$ cat config.mk
export PLATFORM = ihp-sg13g2
export DESIGN_NAME = vga_timing_gen_flat
export DESIGN_NICKNAME = d
export VERILOG_FILES = /design/src/rtl/vga_timing_gen_if.sv /design/src/rtl/vga_timing_gen.sv /design/src/flat_wrapper.sv
export SDC_FILE = /design/constraint.sdc
export NUM_CORES = 1
export LEC_CHECK = 0
export ABC_AREA = 1
export BUFFER_PORTS_ARGS = -buffer_cell sg13g2_buf_4
export CAP_MARGIN = 10
export CORE_MARGIN = 30
export CORE_UTILIZATION = 40
export CTS_CLUSTER_SIZE = 6
export DETAILED_ROUTE_END_ITERATION = 10
export HOLD_SLACK_MARGIN = 0.15
export PLACE_DENSITY = 0.75
export SKIP_LAST_GASP = 1
export SYNTH_ARGS = -nofsm -noshare
export SYNTH_HDL_FRONTEND = slang
export SYNTH_SLANG_ARGS = --single-unit
export TNS_END_PERCENT = 20
$ cat constraint.sdc
create_clock -name clk -period 1.2 [get_ports clk]
set_input_delay 0.24 -clock clk [delete_from_list [all_inputs] [get_ports clk]]
set_output_delay 0.24 -clock clk [all_outputs]
set_load 0.01 [all_outputs]
$ cat src/rtl/vga_timing_gen_if.sv
// vga_timing_gen_if: pixel-source/timing-generator bundle; master = generator, slave = pixel source.
// test_mode exists only when VGA_TEST_PATTERN_EN is defined.
interface vga_timing_gen_if #(
  parameter int CW = 2,
  parameter int HW = 11,
  parameter int VW = 10
);
  logic          ce;
`ifdef VGA_TEST_PATTERN_EN
  logic          test_mode;
`endif
  logic [CW-1:0] red_in, green_in, blue_in;
  logic [HW-1:0] req_x, h_count;
  logic [VW-1:0] req_y, v_count;
  logic          req_valid, h_sync, v_sync, de, frame_start, line_start;
  logic [CW-1:0] red_out, green_out, blue_out;
  modport master (
`ifdef VGA_TEST_PATTERN_EN
    input  test_mode,
`endif
    input  ce, red_in, green_in, blue_in,
    output req_x, req_y, req_valid, h_count, v_count, h_sync, v_sync, de,
    output red_out, green_out, blue_out, frame_start, line_start
  );
  modport slave (
`ifdef VGA_TEST_PATTERN_EN
    output test_mode,
`endif
    output ce, red_in, green_in, blue_in,
    input  req_x, req_y, req_valid, h_count, v_count, h_sync, v_sync, de,
    input  red_out, green_out, blue_out, frame_start, line_start
  );
endinterface

$ cat src/rtl/vga_timing_gen.sv
// vga_timing_gen: parametrised raster counters plus a one-cycle registered sync/de/colour stage.
// Optional VGA_TEST_PATTERN_EN adds test_mode, replacing source colour with eight vertical bars.
module vga_timing_gen #(
  parameter int H_ACTIVE = 800,
  parameter int H_FP     = 56,
  parameter int H_SYNC   = 120,
  parameter int H_BP     = 64,
  parameter int V_ACTIVE = 600,
  parameter int V_FP     = 37,
  parameter int V_SYNC   = 6,
  parameter int V_BP     = 23,
  parameter bit H_POL    = 1'b1,
  parameter bit V_POL    = 1'b1,
  parameter int CW       = 2,
  parameter int HW       = 11,
  parameter int VW       = 10
) (
  input logic           clk,
  input logic           rst_n,
  vga_timing_gen_if.master vga
);
  localparam int H_TOTAL = H_ACTIVE + H_FP + H_SYNC + H_BP;
  localparam int V_TOTAL = V_ACTIVE + V_FP + V_SYNC + V_BP;
  localparam logic [HW-1:0] H_LAST = HW'(H_TOTAL - 1);
  localparam logic [VW-1:0] V_LAST = VW'(V_TOTAL - 1);
  localparam logic [HW-1:0] H_ACT  = HW'(H_ACTIVE);
  localparam logic [VW-1:0] V_ACT  = VW'(V_ACTIVE);
  localparam logic [HW-1:0] HS_BEG = HW'(H_ACTIVE + H_FP);
  localparam logic [HW-1:0] HS_END = HW'(H_ACTIVE + H_FP + H_SYNC);
  localparam logic [VW-1:0] VS_BEG = VW'(V_ACTIVE + V_FP);
  localparam logic [VW-1:0] VS_END = VW'(V_ACTIVE + V_FP + V_SYNC);

  if (H_FP < 1 || H_SYNC < 1 || H_BP < 1 || V_FP < 1 || V_SYNC < 1 || V_BP < 1) begin : g_bad_porch
    $error("vga_timing_gen: porch and sync widths must be at least 1");
  end
  if (H_TOTAL > (1 << HW) || V_TOTAL > (1 << VW)) begin : g_bad_width
    $error("vga_timing_gen: raster totals do not fit the counter widths");
  end

  logic [HW-1:0] h_q, h_d;
  logic [VW-1:0] v_q, v_d;
  logic          hs_q, hs_d, vs_q, vs_d, de_q, ls_q, ls_d, fs_q, fs_d, vld;
  logic [CW-1:0] r_q, r_d, g_q, g_d, b_q, b_d;

  always_comb begin
    h_d  = (h_q == H_LAST) ? '0 : h_q + 1'b1;
    v_d  = (h_q != H_LAST) ? v_q : (v_q == V_LAST) ? '0 : v_q + 1'b1;
    vld  = (h_q < H_ACT) && (v_q < V_ACT);
    hs_d = (h_q >= HS_BEG && h_q < HS_END) ? H_POL : ~H_POL;
    vs_d = (v_q >= VS_BEG && v_q < VS_END) ? V_POL : ~V_POL;
    ls_d = (h_q == '0);
    fs_d = (h_q == '0) && (v_q == '0);
  end

`ifdef VGA_TEST_PATTERN_EN
  // Bar index only matters inside the active area; blanking masks the rest.
  logic [2:0] bar;
  assign bar = 3'({h_q, 3'b000} / (HW+3)'(H_ACTIVE));
  assign r_d = !vld ? '0 : vga.test_mode ? {CW{bar[2]}} : vga.red_in;
  assign g_d = !vld ? '0 : vga.test_mode ? {CW{bar[1]}} : vga.green_in;
  assign b_d = !vld ? '0 : vga.test_mode ? {CW{bar[0]}} : vga.blue_in;
`else
  assign r_d = vld ? vga.red_in   : '0;
  assign g_d = vld ? vga.green_in : '0;
  assign b_d = vld ? vga.blue_in  : '0;
`endif

  always_ff @(posedge clk or negedge rst_n) begin
    if (!rst_n) begin
      h_q  <= '0;
      v_q  <= '0;
      hs_q <= ~H_POL;
      vs_q <= ~V_POL;
      de_q <= 1'b0;
      ls_q <= 1'b0;
      fs_q <= 1'b0;
      r_q  <= '0;
      g_q  <= '0;
      b_q  <= '0;
    end else if (vga.ce) begin
      h_q  <= h_d;
      v_q  <= v_d;
      hs_q <= hs_d;
      vs_q <= vs_d;
      de_q <= vld;
      ls_q <= ls_d;
      fs_q <= fs_d;
      r_q  <= r_d;
      g_q  <= g_d;
      b_q  <= b_d;
    end
  end

  assign vga.h_count     = h_q;
  assign vga.v_count     = v_q;
  assign vga.req_x       = h_q;
  assign vga.req_y       = v_q;
  assign vga.req_valid   = vld;
  assign vga.h_sync      = hs_q;
  assign vga.v_sync      = vs_q;
  assign vga.de          = de_q;
  assign vga.line_start  = ls_q;
  assign vga.frame_start = fs_q;
  assign vga.red_out     = r_q;
  assign vga.green_out   = g_q;
  assign vga.blue_out    = b_q;
endmodule

$ cat src/flat_wrapper.sv
// flat-port wrapper written by rule: the top's interface ports become plain ports
module vga_timing_gen_flat 
#(
  parameter int H_ACTIVE = 800,
  parameter int H_FP     = 56,
  parameter int H_SYNC   = 120,
  parameter int H_BP     = 64,
  parameter int V_ACTIVE = 600,
  parameter int V_FP     = 37,
  parameter int V_SYNC   = 6,
  parameter int V_BP     = 23,
  parameter bit H_POL    = 1'b1,
  parameter bit V_POL    = 1'b1,
  parameter int CW       = 2,
  parameter int HW       = 11,
  parameter int VW       = 10
)
  (clk, rst_n, vga_ce, vga_red_in, vga_green_in, vga_blue_in, vga_req_x, vga_req_y, vga_req_valid, vga_h_count, vga_v_count, vga_h_sync, vga_v_sync, vga_de, vga_red_out, vga_green_out, vga_blue_out, vga_frame_start, vga_line_start);
  vga_timing_gen_if #(.CW(CW), .HW(HW), .VW(VW)) vga_i ();
  input logic clk;
  input logic rst_n;
  input wire logic [$bits(vga_i.ce)-1:0] vga_ce;
  input wire logic [$bits(vga_i.red_in)-1:0] vga_red_in;
  input wire logic [$bits(vga_i.green_in)-1:0] vga_green_in;
  input wire logic [$bits(vga_i.blue_in)-1:0] vga_blue_in;
  output wire logic [$bits(vga_i.req_x)-1:0] vga_req_x;
  output wire logic [$bits(vga_i.req_y)-1:0] vga_req_y;
  output wire logic [$bits(vga_i.req_valid)-1:0] vga_req_valid;
  output wire logic [$bits(vga_i.h_count)-1:0] vga_h_count;
  output wire logic [$bits(vga_i.v_count)-1:0] vga_v_count;
  output wire logic [$bits(vga_i.h_sync)-1:0] vga_h_sync;
  output wire logic [$bits(vga_i.v_sync)-1:0] vga_v_sync;
  output wire logic [$bits(vga_i.de)-1:0] vga_de;
  output wire logic [$bits(vga_i.red_out)-1:0] vga_red_out;
  output wire logic [$bits(vga_i.green_out)-1:0] vga_green_out;
  output wire logic [$bits(vga_i.blue_out)-1:0] vga_blue_out;
  output wire logic [$bits(vga_i.frame_start)-1:0] vga_frame_start;
  output wire logic [$bits(vga_i.line_start)-1:0] vga_line_start;
  assign vga_i.ce = vga_ce;
  assign vga_i.red_in = vga_red_in;
  assign vga_i.green_in = vga_green_in;
  assign vga_i.blue_in = vga_blue_in;
  assign vga_req_x = vga_i.req_x;
  assign vga_req_y = vga_i.req_y;
  assign vga_req_valid = vga_i.req_valid;
  assign vga_h_count = vga_i.h_count;
  assign vga_v_count = vga_i.v_count;
  assign vga_h_sync = vga_i.h_sync;
  assign vga_v_sync = vga_i.v_sync;
  assign vga_de = vga_i.de;
  assign vga_red_out = vga_i.red_out;
  assign vga_green_out = vga_i.green_out;
  assign vga_blue_out = vga_i.blue_out;
  assign vga_frame_start = vga_i.frame_start;
  assign vga_line_start = vga_i.line_start;
  vga_timing_gen #(.H_ACTIVE(H_ACTIVE), .H_FP(H_FP), .H_SYNC(H_SYNC), .H_BP(H_BP), .V_ACTIVE(V_ACTIVE), .V_FP(V_FP), .V_SYNC(V_SYNC), .V_BP(V_BP), .H_POL(H_POL), .V_POL(V_POL), .CW(CW), .HW(HW), .VW(VW)) u_core (.clk(clk), .rst_n(rst_n), .vga(vga_i));
endmodule
Word level (Yosys, flattened, before mapping)
Cells that the tools add are included.
W data, S select, Z words.

storage, ports and cells
  input port bits = 9
  register bits after elaboration = 32
  output and inout bits = 54
  word-level logic and storage cells = 36

cells by class
  reduce and logical (&&, ||, !) cells = 7
  $lt $le $gt $ge = 6
  mux-type cells = 7
  $add $sub $neg = 2
  equal/unequal tests = 3
  bitwise operators = 1

operators with widths
  operator                 count
  $lt A11 B10 Y1 const B   2
  $lt A10 B10 Y1 const B   2
  $add A11 B1 Y11 const B  1
  $eq A11 B11 Y1 const B   1
  $ge A11 B10 Y1 const B   1
  $logic_not A11 Y1        1
  $mux W11                 1
  $ne A11 B11 Y1 const B   1
  $add A10 B1 Y10 const B  1
  $eq A10 B10 Y1 const B   1
  $ge A10 B10 Y1 const B   1
  $logic_not A10 Y1        1
  $mux W10                 1
  $mux W2                  3
  $logic_and A1 B1 Y1      4
  $mux W1                  2
  $reduce_and A2 Y1        1
  $not A1 Y1               1

Depth between registers and ports, before layout
Gate-level depths: netlist (run 1).

  depth in word-level cells = 3
  gate-level depth with buffers = 9
  gate-level depth less buffers = 8

Worst setup path before layout (run 1)
OpenSTA, ideal clock, no wires.

  path kind = register -> register
  start point = reg u_core.h_q[0] (netlist: u_core.vga.h_count[0])
  end point = reg u_core.h_q[10] (netlist: u_core.vga.h_count[10])
  arrival time = 0.955 ns
  library setup time = 0.119 ns
  buffers on the path = 0
  data required time = 1.081 ns
  stages on the path, launching flop included = 8
  period minus slack after synthesis = 1.074 ns
  slack = 0.126 ns
  cell sequence = dfrbpq_1 -> nand2_2 -> nor3_2 -> nand3b_1 -> nor3_2 -> nand3_1 -> nand2_1 -> nor2_1

on the way
  cells in the longest elaborated chain, start to end = 2
  elaborated cells on any way between the ends = 3
  those cells by class = add/sub: 1; eq/ne: 1; mux: 1

RTL lines
  what                                               line                  RTL
  start: declaration                                 vga_timing_gen.sv:40  logic [HW-1:0] h_q, h_d;
  start signal: assignment                           vga_timing_gen.sv:70  h_q <= '0;
  start signal: assignment                           vga_timing_gen.sv:81  h_q <= h_d;
  $add A11 B1 Y11 or $eq A11 B11 Y1 (tied branches)  vga_timing_gen.sv:46  h_d = (h_q == H_LAST) ? '0 : h_q + 1'b1;
  $mux W11 *                                         vga_timing_gen.sv:46

Mark *: on every way between the ends. The rest lies on a longest branch, timed or not.
A chain may end at the register's enable or synchronous reset.

Worst setup path after layout (run 1)
  start point = reg u_core.v_q[9] (netlist: u_core.vga.req_y[9])
  end point = out vga_req_valid

on the way
  cells in the longest elaborated chain, start to end = 2

RTL lines
  what                      line                  RTL
  start: declaration        vga_timing_gen.sv:41  logic [VW-1:0] v_q, v_d;
  start signal: assignment  vga_timing_gen.sv:82  v_q <= v_d;
  $lt A10 B10 Y1            vga_timing_gen.sv:48  vld = (h_q < H_ACT) && (v_q < V_ACT);
  $logic_and A1 B1 Y1       vga_timing_gen.sv:48
  end: declaration          flat_wrapper.sv:28    output wire logic [$bits(vga_i.req_valid)-1:0] vga_req_valid;

Every way passes these cells.

==> run_results.csv, run 1 <==
group,metric,value,unit
global_route,grt_pass1_wl,10700,um
global_route,grt_start_max_net_pins,9,
timing,finalSetupViolations,0,
synth,yosysMostFrequentCell,"dfrbpq_1",
synth,yosys.area.top_type_share,0.508,
synth,yosys.area_share.simple,0.248,
critical_path,cpMaxStageDelayCell,"dfrbpq_1",
route,vias,1585,
route,wl_metal4,117,um
floorplanning,core-area,7600,um^2
cts,cts.sinks,32,
timing,clock_skew,4.11,ps
floorplanning,placementRows,23,
critical_path,path_delay_family,"simple AND/OR/NAND/NOR gates",
timing,timing.final.crit_share,0.947,
synth,yosysTopAreaCell,"dfrbpq_1",
route,drc,0,
timing,drv_fanout,0,
route,wirelength,7220,um
final_layout,drive_above_1_share,0.381,
synth,syn_area,3080,um^2
placed_design,io_buffers,62,
critical_path,cp_slowest_stage_delay,230,ps
final_layout,design_area,4190,um^2
synth,synth_commonest_cells,"dfrbpq_1 (32), nand2_1 (26), buf_1 (22), nor2_1 (22), inv_1 (19)",
timing,min_period,1140,ps
floorplanning,fp.dieH,148,um
cts,numCtsBuffers,9,
route,drtPass1Iterations,4,
cts,cts.clk_slew.worst_paths,40,ps
critical_path,cp_max_fo,6,
cts,hold_buffers,0,
run,cap_violations,0,
critical_path,arrival,900,ps
route,ant_nets,0,
critical_path,worst-setup-path-type,"register to output pin",
route,wl_metal3,3010,um
timing,rsz0062_at_grt,"yes",
critical_path,required,960,ps
synth,synth_compound_area_frac,0.0817,
timing,finalMaxSlewViolations,0,
route,drt_iter0_drc,89,
global_route,grt_antenna_before_repair,0,
critical_path,cp-end-kind,"output pin",
power_and_ir_drop,power.density,748,nW/um^2
cts,tritoncts,"done",
floorplanning,io_pins,63,
floorplanning,die_w,148,um
power_and_ir_drop,vdd_drop_max,12.4,mV
synth,synthFlopType,"dfrbpq_1",
placed_design,dp_hpwl,6030,um
cts,root_buffer,"buf_4",
power_and_ir_drop,power_leakage,0.238,uW
synth,synth_cell_types,26,
synth,yosysSeqAreaShare,0.508,
floorplanning,die-area,21800,um^2
cts,clock_latency,220,ps
final_layout,fin_util,0.551,
route,routed_via_density,5.64,
global_route,grt_overflow_total,0,
synth,yosys_register_bits,32,
route,avgRoutedWirePerCell,25.7,um
worst_hold_path,hold_path.class,"input pin to register",
placed_design,postPlaceCellArea,3980,um^2
timing,slew_headroom,0.907,
final_layout,area_delta_synth_final,35.8,%
critical_path,worstPathCellList,"nand2_1 -> a21oi_1 -> nor3_1 -> and2_1 -> buf_4",
synth,synth-xor-area-share,0.0518,
synth,synthCells,207,
global_route,grt_usage,0.0452,
cts,htreeDepth,3,
timing,fin_hold_ws,193,ps
synth,yosysWarningCount,1,
placed_design,place_congestion,0.529,
floorplanning,n_tap_cell,0,
route,metal2_length,4090,um
global_route,grt_pass1_vias,1555,
synth,synth_comb_area_leader,"simple AND/OR/NAND/NOR gates",
floorplanning,initial_utilization,0.406,
critical_path,critPathBufInv,1,
final_layout,nNetsFinal,292,
synth,synth_mux_area_frac,0,
final_layout,antenna_cells,0,
synth,synthTopCellsByArea,"dfrbpq_1 (51%), nand2_1 (6.1%), buf_1 (5.2%)",
timing,hold_viol,0,
cts,cts_buffer_depth,2,
outcome,status,"finished, final reports clean",
critical_path,cp-start-kind,"register",
synth,syn_avg_cell_area,14.9,um^2
timing,timing.fmax,0.880,GHz
synth,syn_nets,216,
timing,max_slew.worst_pin.slew,234,ps
sequential cells by signal, indices dropped and copies added, names as in the netlist:
signal / count
u_core.vga.h_count: 11
u_core.vga.req_y: 10
u_core.vga.blue_out: 2
u_core.vga.green_out: 2
u_core.vga.red_out: 2
u_core.vga.de: 1
u_core.vga.frame_start: 1
u_core.vga.h_sync: 1
u_core.vga.line_start: 1
u_core.vga.v_sync: 1
worst register-to-register path, stage delays in order (launching register included):
cell	delay, ps
dfrbpq_1	220
inv_2	60
nor3_2	140
inv_2	60
nor2_2	60
nand3_1	80
buf_2	140
nor3_2	120
xnor2_1	110
report_power, final:
group | internal, uW | total (uW) | switching, uW
Combinational | 447 | 873 | 425
Sequential | 1660 | 1750 | 95.6
Clock | 273 | 505 | 231
Total | 2380 | 3130 | 752
per-layer routing:
metal,track usage,part of all wire
Metal5,0,0
Metal4,0,0.016
Metal3,0.0660,0.42
Metal2,0.121,0.57
worst paths after layout:
kind / from / end / slack [ps] / depth (start not counted)
setup / recovery: u_core.vga.req_y[9] / vga_req_valid / 60 / 5
hold / removal: vga_blue_in[0] / u_core.vga.blue_out[0] / 190 / 3
setup reg to reg: u_core.vga.h_count[2] / u_core.vga.req_y[5] / 90 / 8
hold reg to reg: u_core.vga.green_out[1] / u_core.vga.green_out[1] / 290 / 2
max in group asynchronous: rst_n / u_core.vga.h_count[9] / 680 / 2
min in group asynchronous: rst_n / u_core.vga.h_count[1] / 220 / 1
cells in the final DEF (no fill, tap or decap), types with 7 or more instances in the layout:
cell type and count:
a21oi_1 9, buf_1 22, buf_4 71, dfrbpq_1 25, dfrbpq_2 7, inv_1 16, inv_2 7, nand2_1 23
nand3_1 9, nor2_1 20, nor3_1 7, o21ai_1 15, xnor2_1 8
through the flow:
step	cells	total power (uW)	setup TNS (ps)	worst slack (ps)
global route	281	3290	-19.4	-19.4
floorplan	207	2130	0	126
finish	281	3130	0	64.1
detailed placement	269	2630	0	40.5
global placement	269	2610	0	69.1
CTS	278	3160	0	1.92
logic make-up after synthesis:
group           Yosys count
simple gates             88
buf+inv                  49
flops                    32
compound gates           27
xor+xnor                 11
timing repair:
action,CTS,global route
hold endpoints to repair,0,0
setup endpoints to repair,1,10
setup buffers,0,3
gates cloned,0,0
pin swaps,0,1
resized for setup,5,14
area by class of cell:
class | instances | area [um^2]
fillers | 448 | 3410
repair buffers | 88 | 1100
flip-flops and latches | 32 | 1580
multi-input cells | 126 | 1210
inverters | 26 | 171
clock buffers | 9 | 131
No activity file was read; power rests on OpenSTA's default activity.
==> run 2, diff against run 1 <==
--- a/config.mk
+++ b/config.mk
@@ -5,15 +5,15 @@
 export SDC_FILE = /design/constraint.sdc
 export NUM_CORES = 1
 export LEC_CHECK = 0
-export ABC_AREA = 1
 export BUFFER_PORTS_ARGS = -buffer_cell sg13g2_buf_4
 export CAP_MARGIN = 10
+export CORE_ASPECT_RATIO = 0.9
 export CORE_MARGIN = 30
-export CORE_UTILIZATION = 40
+export CORE_UTILIZATION = 25
 export CTS_CLUSTER_SIZE = 6
 export DETAILED_ROUTE_END_ITERATION = 10
 export HOLD_SLACK_MARGIN = 0.15
-export PLACE_DENSITY = 0.75
+export PLACE_DENSITY = 0.54
 export SKIP_LAST_GASP = 1
 export SYNTH_ARGS = -nofsm -noshare
 export SYNTH_HDL_FRONTEND = slang
==> run_results.csv, run 2 <==
group,metric,value,unit
outcome,status,"finished, violations left",
outcome,failed_checks,"negative setup slack",
power_and_ir_drop,power_leakage,0.493,uW
placed_design,postPlaceCellArea,3980,um^2
worst_hold_path,hold_path.class,"input pin to register",
route,avgRoutedWirePerCell,28.7,um
floorplanning,placementRows,27,
power_and_ir_drop,p_int,2590,uW
global_route,grt_overflow_total,0,
final_layout,fillers,775,
synth,synthFlopType,"dfrbpq_1",
floorplanning,n_tap_cell,0,
floorplanning,die-area,28700,um^2
final_layout,area_delta_synth_final,40.0,%
timing,timing.fmax,0.815,GHz
timing,fin_ws,-27.1,ps
critical_path,required,960,ps
critical_path,worst-setup-path-type,"register to output pin",
synth,synth_cell_types,29,
timing,finalSetupTns,-63.2,ps
timing,finalSetupViolations,4,
route,wl_metal3,3700,um
critical_path,cp-start-kind,"register",
cts,cts_buffer_depth,2,
final_layout,largest_reg_flops,11,
critical_path,timing.rr.start,"u_core.vga.h_count[5]",
timing,drv_fanout,0,
route,drtPass1Iterations,4,
floorplanning,io_pins,63,
global_route,grt_antenna_before_repair,0,
placed_design,dp_hpwl,6340,um
cts,tritoncts,"done",
final_layout,antenna_cells,0,
cts,cts.sinks,32,
floorplanning,die_w,175,um
floorplanning,core-area,11700,um^2
power_and_ir_drop,comb_power_share,0.315,
cts,htreeDepth,3,
global_route,grt_start_max_net_pins,9,
final_layout,design_area,4190,um^2
timing,finalMaxSlewViolations,0,
synth,syn_avg_cell_area,16.9,um^2
power_and_ir_drop,seq_power_share,0.533,
power_and_ir_drop,power.density,827,nW/um^2
placed_design,io_buffers,62,
synth,synthCells,177,
route,drc,0,
final_layout,drive_above_1_share,0.320,
timing,max_slew.worst_pin.slew,217,ps
synth,yosysSeqAreaShare,0.524,
placed_design,dp_slack,-32.0,ps
placed_design,place_congestion,0.513,
cts,root_buffer,"buf_4",
synth,yosys_register_bits,32,
route,drt_iter0_drc,30,
synth,syn_area,2990,um^2
synth,synth_commonest_cells,"dfrbpq_1 (32), buf_1 (23), nor2_1 (13), xnor2_1 (12), nand3_1 (11)",
synth,yosysMostFrequentCell,"dfrbpq_1",
route,vias,1472,
timing,timing.final.crit_share,1.02,
global_route,grt_usage,0.0368,
route,wl_metal4,31,um
critical_path,cp_max_fo,4,
cts,cts.clk_slew.worst_paths,40,ps
cts,numCtsBuffers,9,
worst_hold_path,hold_path.startpoint,"vga_blue_in[0]",
timing,slew_headroom,0.914,
cts,hold_buffers,0,
synth,synthTopCellsByArea,"dfrbpq_1 (52%), xnor2_1 (5.8%), buf_1 (5.6%)",
timing,hold_viol,0,
timing,min_period,1230,ps
synth,yosysWarningCount,1,
final_layout,nNetsFinal,280,
critical_path,cp-end-kind,"output pin",
critical_path,rr_worst_depth,7,
power_and_ir_drop,power.total,3460,uW
critical_path,arrival,990,ps
timing,fin_hold_ws,201,ps
synth,syn_nets,186,
power_and_ir_drop,p_sw,870,uW
floorplanning,initial_utilization,0.255,
route,ant_nets,0,
final_layout,mostFrequentLayoutCell,"buf_4",
worst_hold_path,min_path_cells,2,
floorplanning,fp.dieH,164,um
synth,yosysTopAreaCell,"dfrbpq_1",
critical_path,rrSetupSlack,-20,ps
critical_path,reg2reg_to,"u_core.vga.req_y[3]",
route,wirelength,7710,um
cts,clock_latency,220,ps
route,routed_via_density,5.47,
power_and_ir_drop,power_frac_clock,0.152,
run,cap_violations,0,
power_and_ir_drop,power.share.switching,0.251,
worst_hold_path,holdPathEnd,"u_core.vga.blue_out[0]",
route,metal2_length,3980,um
timing,rsz0062_at_grt,"yes",
timing,clock_skew,4.51,ps
synth,yosys.area.top_type_share,0.524,
global_route,grt_pass1_wl,11200,um
global_route,grt_pass1_vias,1585,
final_layout,mostFrequentLayoutCells,"buf_4 (70), buf_1 (45), dfrbpq_1 (26)",
power_and_ir_drop,vdd_drop_max,8.37,mV
## run 2: cell count changes in the layout (fill, tap and decap cells not counted), moves of 5 or more
cell     before  now
buf_1        22   45
inv_1        16    9
nor3_2        6    0
nand2_1      23    7
a21o_1        1    7
nor2b_1       2    7
nor2_1       20   13
o21ai_1      15    8
inv_2         7    1
## run 2: final cells by class
type                       count  area, um^2  area share
timing repair buffer         107        1240       0.295
clock buffer                   9         131      0.0312
multi-input combinational    111        1180       0.283
inverter                      10        56.2      0.0134
sequential                    32        1580       0.377
## run 2: logic make-up after synthesis
| kind of cell | share of synthesized area |
|---|---|
| AO/OA/AOI/OAI | 0.0740 |
| XOR/XNOR | 0.0777 |
| buffers and inverters | 0.0819 |
| flip-flops | 0.524 |
| multiplexers | 0.00607 |
| AND/OR/NAND/NOR | 0.236 |
## run 2: repair_timing
item                       4_1_cts  5_1_grt
pin swaps                        4        2
gates resized for setup         10        1
setup endpoints to repair        2       15
setup buffers                    8        0
## run 2: worst max-delay path, stage by stage, from the launching register on
cell,delay [ps]
dfrbpq_2,200
or3_1,150
a221oi_1,180
and2_2,160
buf_8,80
## run 2: metrics by stage
stage                     utilization  std cells
final                           0.358        269
after global routing            0.358        269
after CTS                       0.358        270
after detailed placement        0.340        253
after global placement          0.340        253
after floorplan                     -        177
## run 2: layer usage
metal   global-route usage  vias to the layer above  part of all wire
Metal1                   -                      797                 -
Metal2              0.0874                      663              0.52
Metal5                   0                        -                 0
Metal4                   0                        0            0.0040
Metal3              0.0627                       12              0.48
## run 2: worst max-delay path by stage
stage                     startpoint                      to  slack (ps)  depth (start not counted)
2_1_floorplan                 vga_ce  u_core.vga.h_count[10]           8                          6
3_3_place_gp                  vga_ce  u_core.vga.h_count[10]         -20                          6
3_5_place_dp                  vga_ce  u_core.vga.h_count[10]         -30                          6
4_1_cts        u_core.vga.h_count[7]           vga_req_valid         -50                          4
5_1_grt        u_core.vga.h_count[7]           vga_req_valid        -110                          4
6_report       u_core.vga.h_count[7]           vga_req_valid         -30                          4
## run 2: power groups by stage
stage	Clock, uW	Combinational (uW)	Sequential, uW
6_report	527	1090	1850
5_1_grt	579	1200	1870
4_1_cts	543	1130	1850
3_5_place_dp	0	1090	1860
3_3_place_gp	0	1090	1860
2_1_floorplan	0	378	1930
==> run 3, diff against run 2 <==
--- a/config.mk
+++ b/config.mk
@@ -9,11 +9,12 @@
 export CAP_MARGIN = 10
 export CORE_ASPECT_RATIO = 0.9
 export CORE_MARGIN = 30
-export CORE_UTILIZATION = 25
+export CORE_UTILIZATION = 40
+export CTS_BUF_LIST = sg13g2_buf_8
 export CTS_CLUSTER_SIZE = 6
 export DETAILED_ROUTE_END_ITERATION = 10
 export HOLD_SLACK_MARGIN = 0.15
-export PLACE_DENSITY = 0.54
+export PLACE_DENSITY = 0.75
 export SKIP_LAST_GASP = 1
 export SYNTH_ARGS = -nofsm -noshare
 export SYNTH_HDL_FRONTEND = slang
==> run_results.csv, run 3 (synthesis results as in run 2) <==
group,metric,value,unit
run,cap_violations,0,
cts,cts.clk_slew.worst_paths,20,ps
worst_hold_path,hold_path.class,"input pin to register",
floorplanning,core-area,7200,um^2
timing,fin_hold_ws,259,ps
final_layout,mostFrequentLayoutCell,"buf_4",
final_layout,fillers,384,
floorplanning,n_tap_cell,0,
final_layout,area_delta_synth_final,41.2,%
cts,numCtsBuffers,9,
timing,max_slew.worst_pin.slew,246,ps
final_layout,mostFrequentLayoutCells,"buf_4 (61), buf_1 (33), dfrbpq_1 (29)",
global_route,grt_pass1_vias,1492,
floorplanning,initial_utilization,0.415,
final_layout,antenna_cells,0,
power_and_ir_drop,power_leakage,0.222,uW
final_layout,fin_util,0.586,
power_and_ir_drop,vdd_drop_max,5.96,mV
route,drc,0,
route,avgRoutedWirePerCell,27.2,um
timing,timing.final.crit_share,1.03,
timing,finalSetupViolations,1,
critical_path,arrival,1000,ps
outcome,failed_checks,"negative setup slack",
cts,cts_buffer_depth,2,
timing,timing.fmax,0.808,GHz
power_and_ir_drop,power.density,885,nW/um^2
global_route,grt_usage,0.0455,
route,wl_metal3,3170,um
floorplanning,placementRows,21,
cts,cts.sinks,32,
outcome,status,"finished, violations left",
route,metal2_length,3740,um
placed_design,io_buffers,62,
route,drt_iter0_drc,59,
floorplanning,io_pins,63,
timing,finalMaxSlewViolations,0,
final_layout,multi_input_area,1200,um^2
cts,hold_buffers,0,
final_layout,nNetsFinal,270,
placed_design,dp_slack,1.29,ps
global_route,grt_start_max_net_pins,9,
timing,hold_viol,0,
final_layout,regArea,1570,um^2
floorplanning,die-area,21500,um^2
cts,clock_latency,170,ps
global_route,grt_antenna_before_repair,0,
timing,slew_headroom,0.902,
critical_path,required,960,ps
critical_path,worst-setup-path-type,"register to output pin",
cts,htreeDepth,3,
route,wl_metal4,139,um
global_route,grt_overflow_total,0,
timing,drv_fanout,0,
cts,tritoncts,"done",
cts,root_buffer,"buf_8",
critical_path,cp-end-kind,"output pin",
timing,min_period,1240,ps
placed_design,dp_hpwl,5840,um
timing,fin_ws,-37.9,ps
floorplanning,die_w,151,um
timing,clock_skew,3.07,ps
final_layout,drive_above_1_share,0.332,
final_layout,largest_reg_flops,11,
route,routed_via_density,5.52,
route,vias,1429,
global_route,grt_pass1_wl,10400,um
power_and_ir_drop,power.total,3740,uW
floorplanning,fp.dieH,142,um
route,wirelength,7050,um
critical_path,cp-start-kind,"register",
timing,rsz0062_at_grt,"yes",
route,drtPass1Iterations,4,
critical_path,cp_max_fo,4,
placed_design,place_congestion,0.528,
route,ant_nets,0,
## run 3: through the flow
step | instances | instance area [um^2] | setup TNS [ps]
floorplan | 177 | 2990 | 0
global placement | 245 | 3920 | 0
detailed placement | 245 | 3920 | 0
CTS | 257 | 4170 | -115
global route | 259 | 4220 | -651
finish | 259 | 4220 | -37.9
## run 3: worst paths after layout
kind,startpoint,to,slack [ps],depth (start not counted)
setup / recovery,u_core.vga.h_count[7],vga_req_valid,-40,5
hold / removal,vga_red_in[1],u_core.vga.red_out[1],260,2
setup reg to reg,u_core.vga.h_count[7],u_core.vga.green_out[0],10,7
hold reg to reg,u_core.vga.h_sync,u_core.vga.h_sync,290,2
max in group asynchronous,rst_n,u_core.vga.req_y[7],610,2
min in group asynchronous,rst_n,u_core.vga.de,280,1
## run 3: worst max-delay path, stage by stage, from the launching register on
cell and delay (ps):
dfrbpq_2 180, buf_8 70, or3_1 130, a221oi_1 210, and2_1 150, buf_8 80
## run 3: what timing repair did
action / 4_1_cts / 5_1_grt
gates resized for setup: 3 / 9
pin swaps: 2 / 6
endpoints found under the hold margin: 0 / 0
endpoints found under the setup margin: 1 / 17
setup buffers: 3 / 2
## run 3: metal layers
layer   global-route usage  part of all wire
Metal2               0.113              0.53
Metal3              0.0730              0.45
Metal4            0.000430             0.020
Metal5                   0                 0
## run 3: power by group
part | switching (uW) | total [uW] | internal [uW]
Clock | 277 | 826 | 548
Sequential | 127 | 1860 | 1740
Combinational | 474 | 1050 | 575
Total | 878 | 3740 | 2860
## run 3: cell type report
class	instances	share of cell area
clock buffer	9	0.0503
multi-input combinational	111	0.284
inverter	10	0.0133
timing repair buffer	97	0.280
sequential	32	0.373
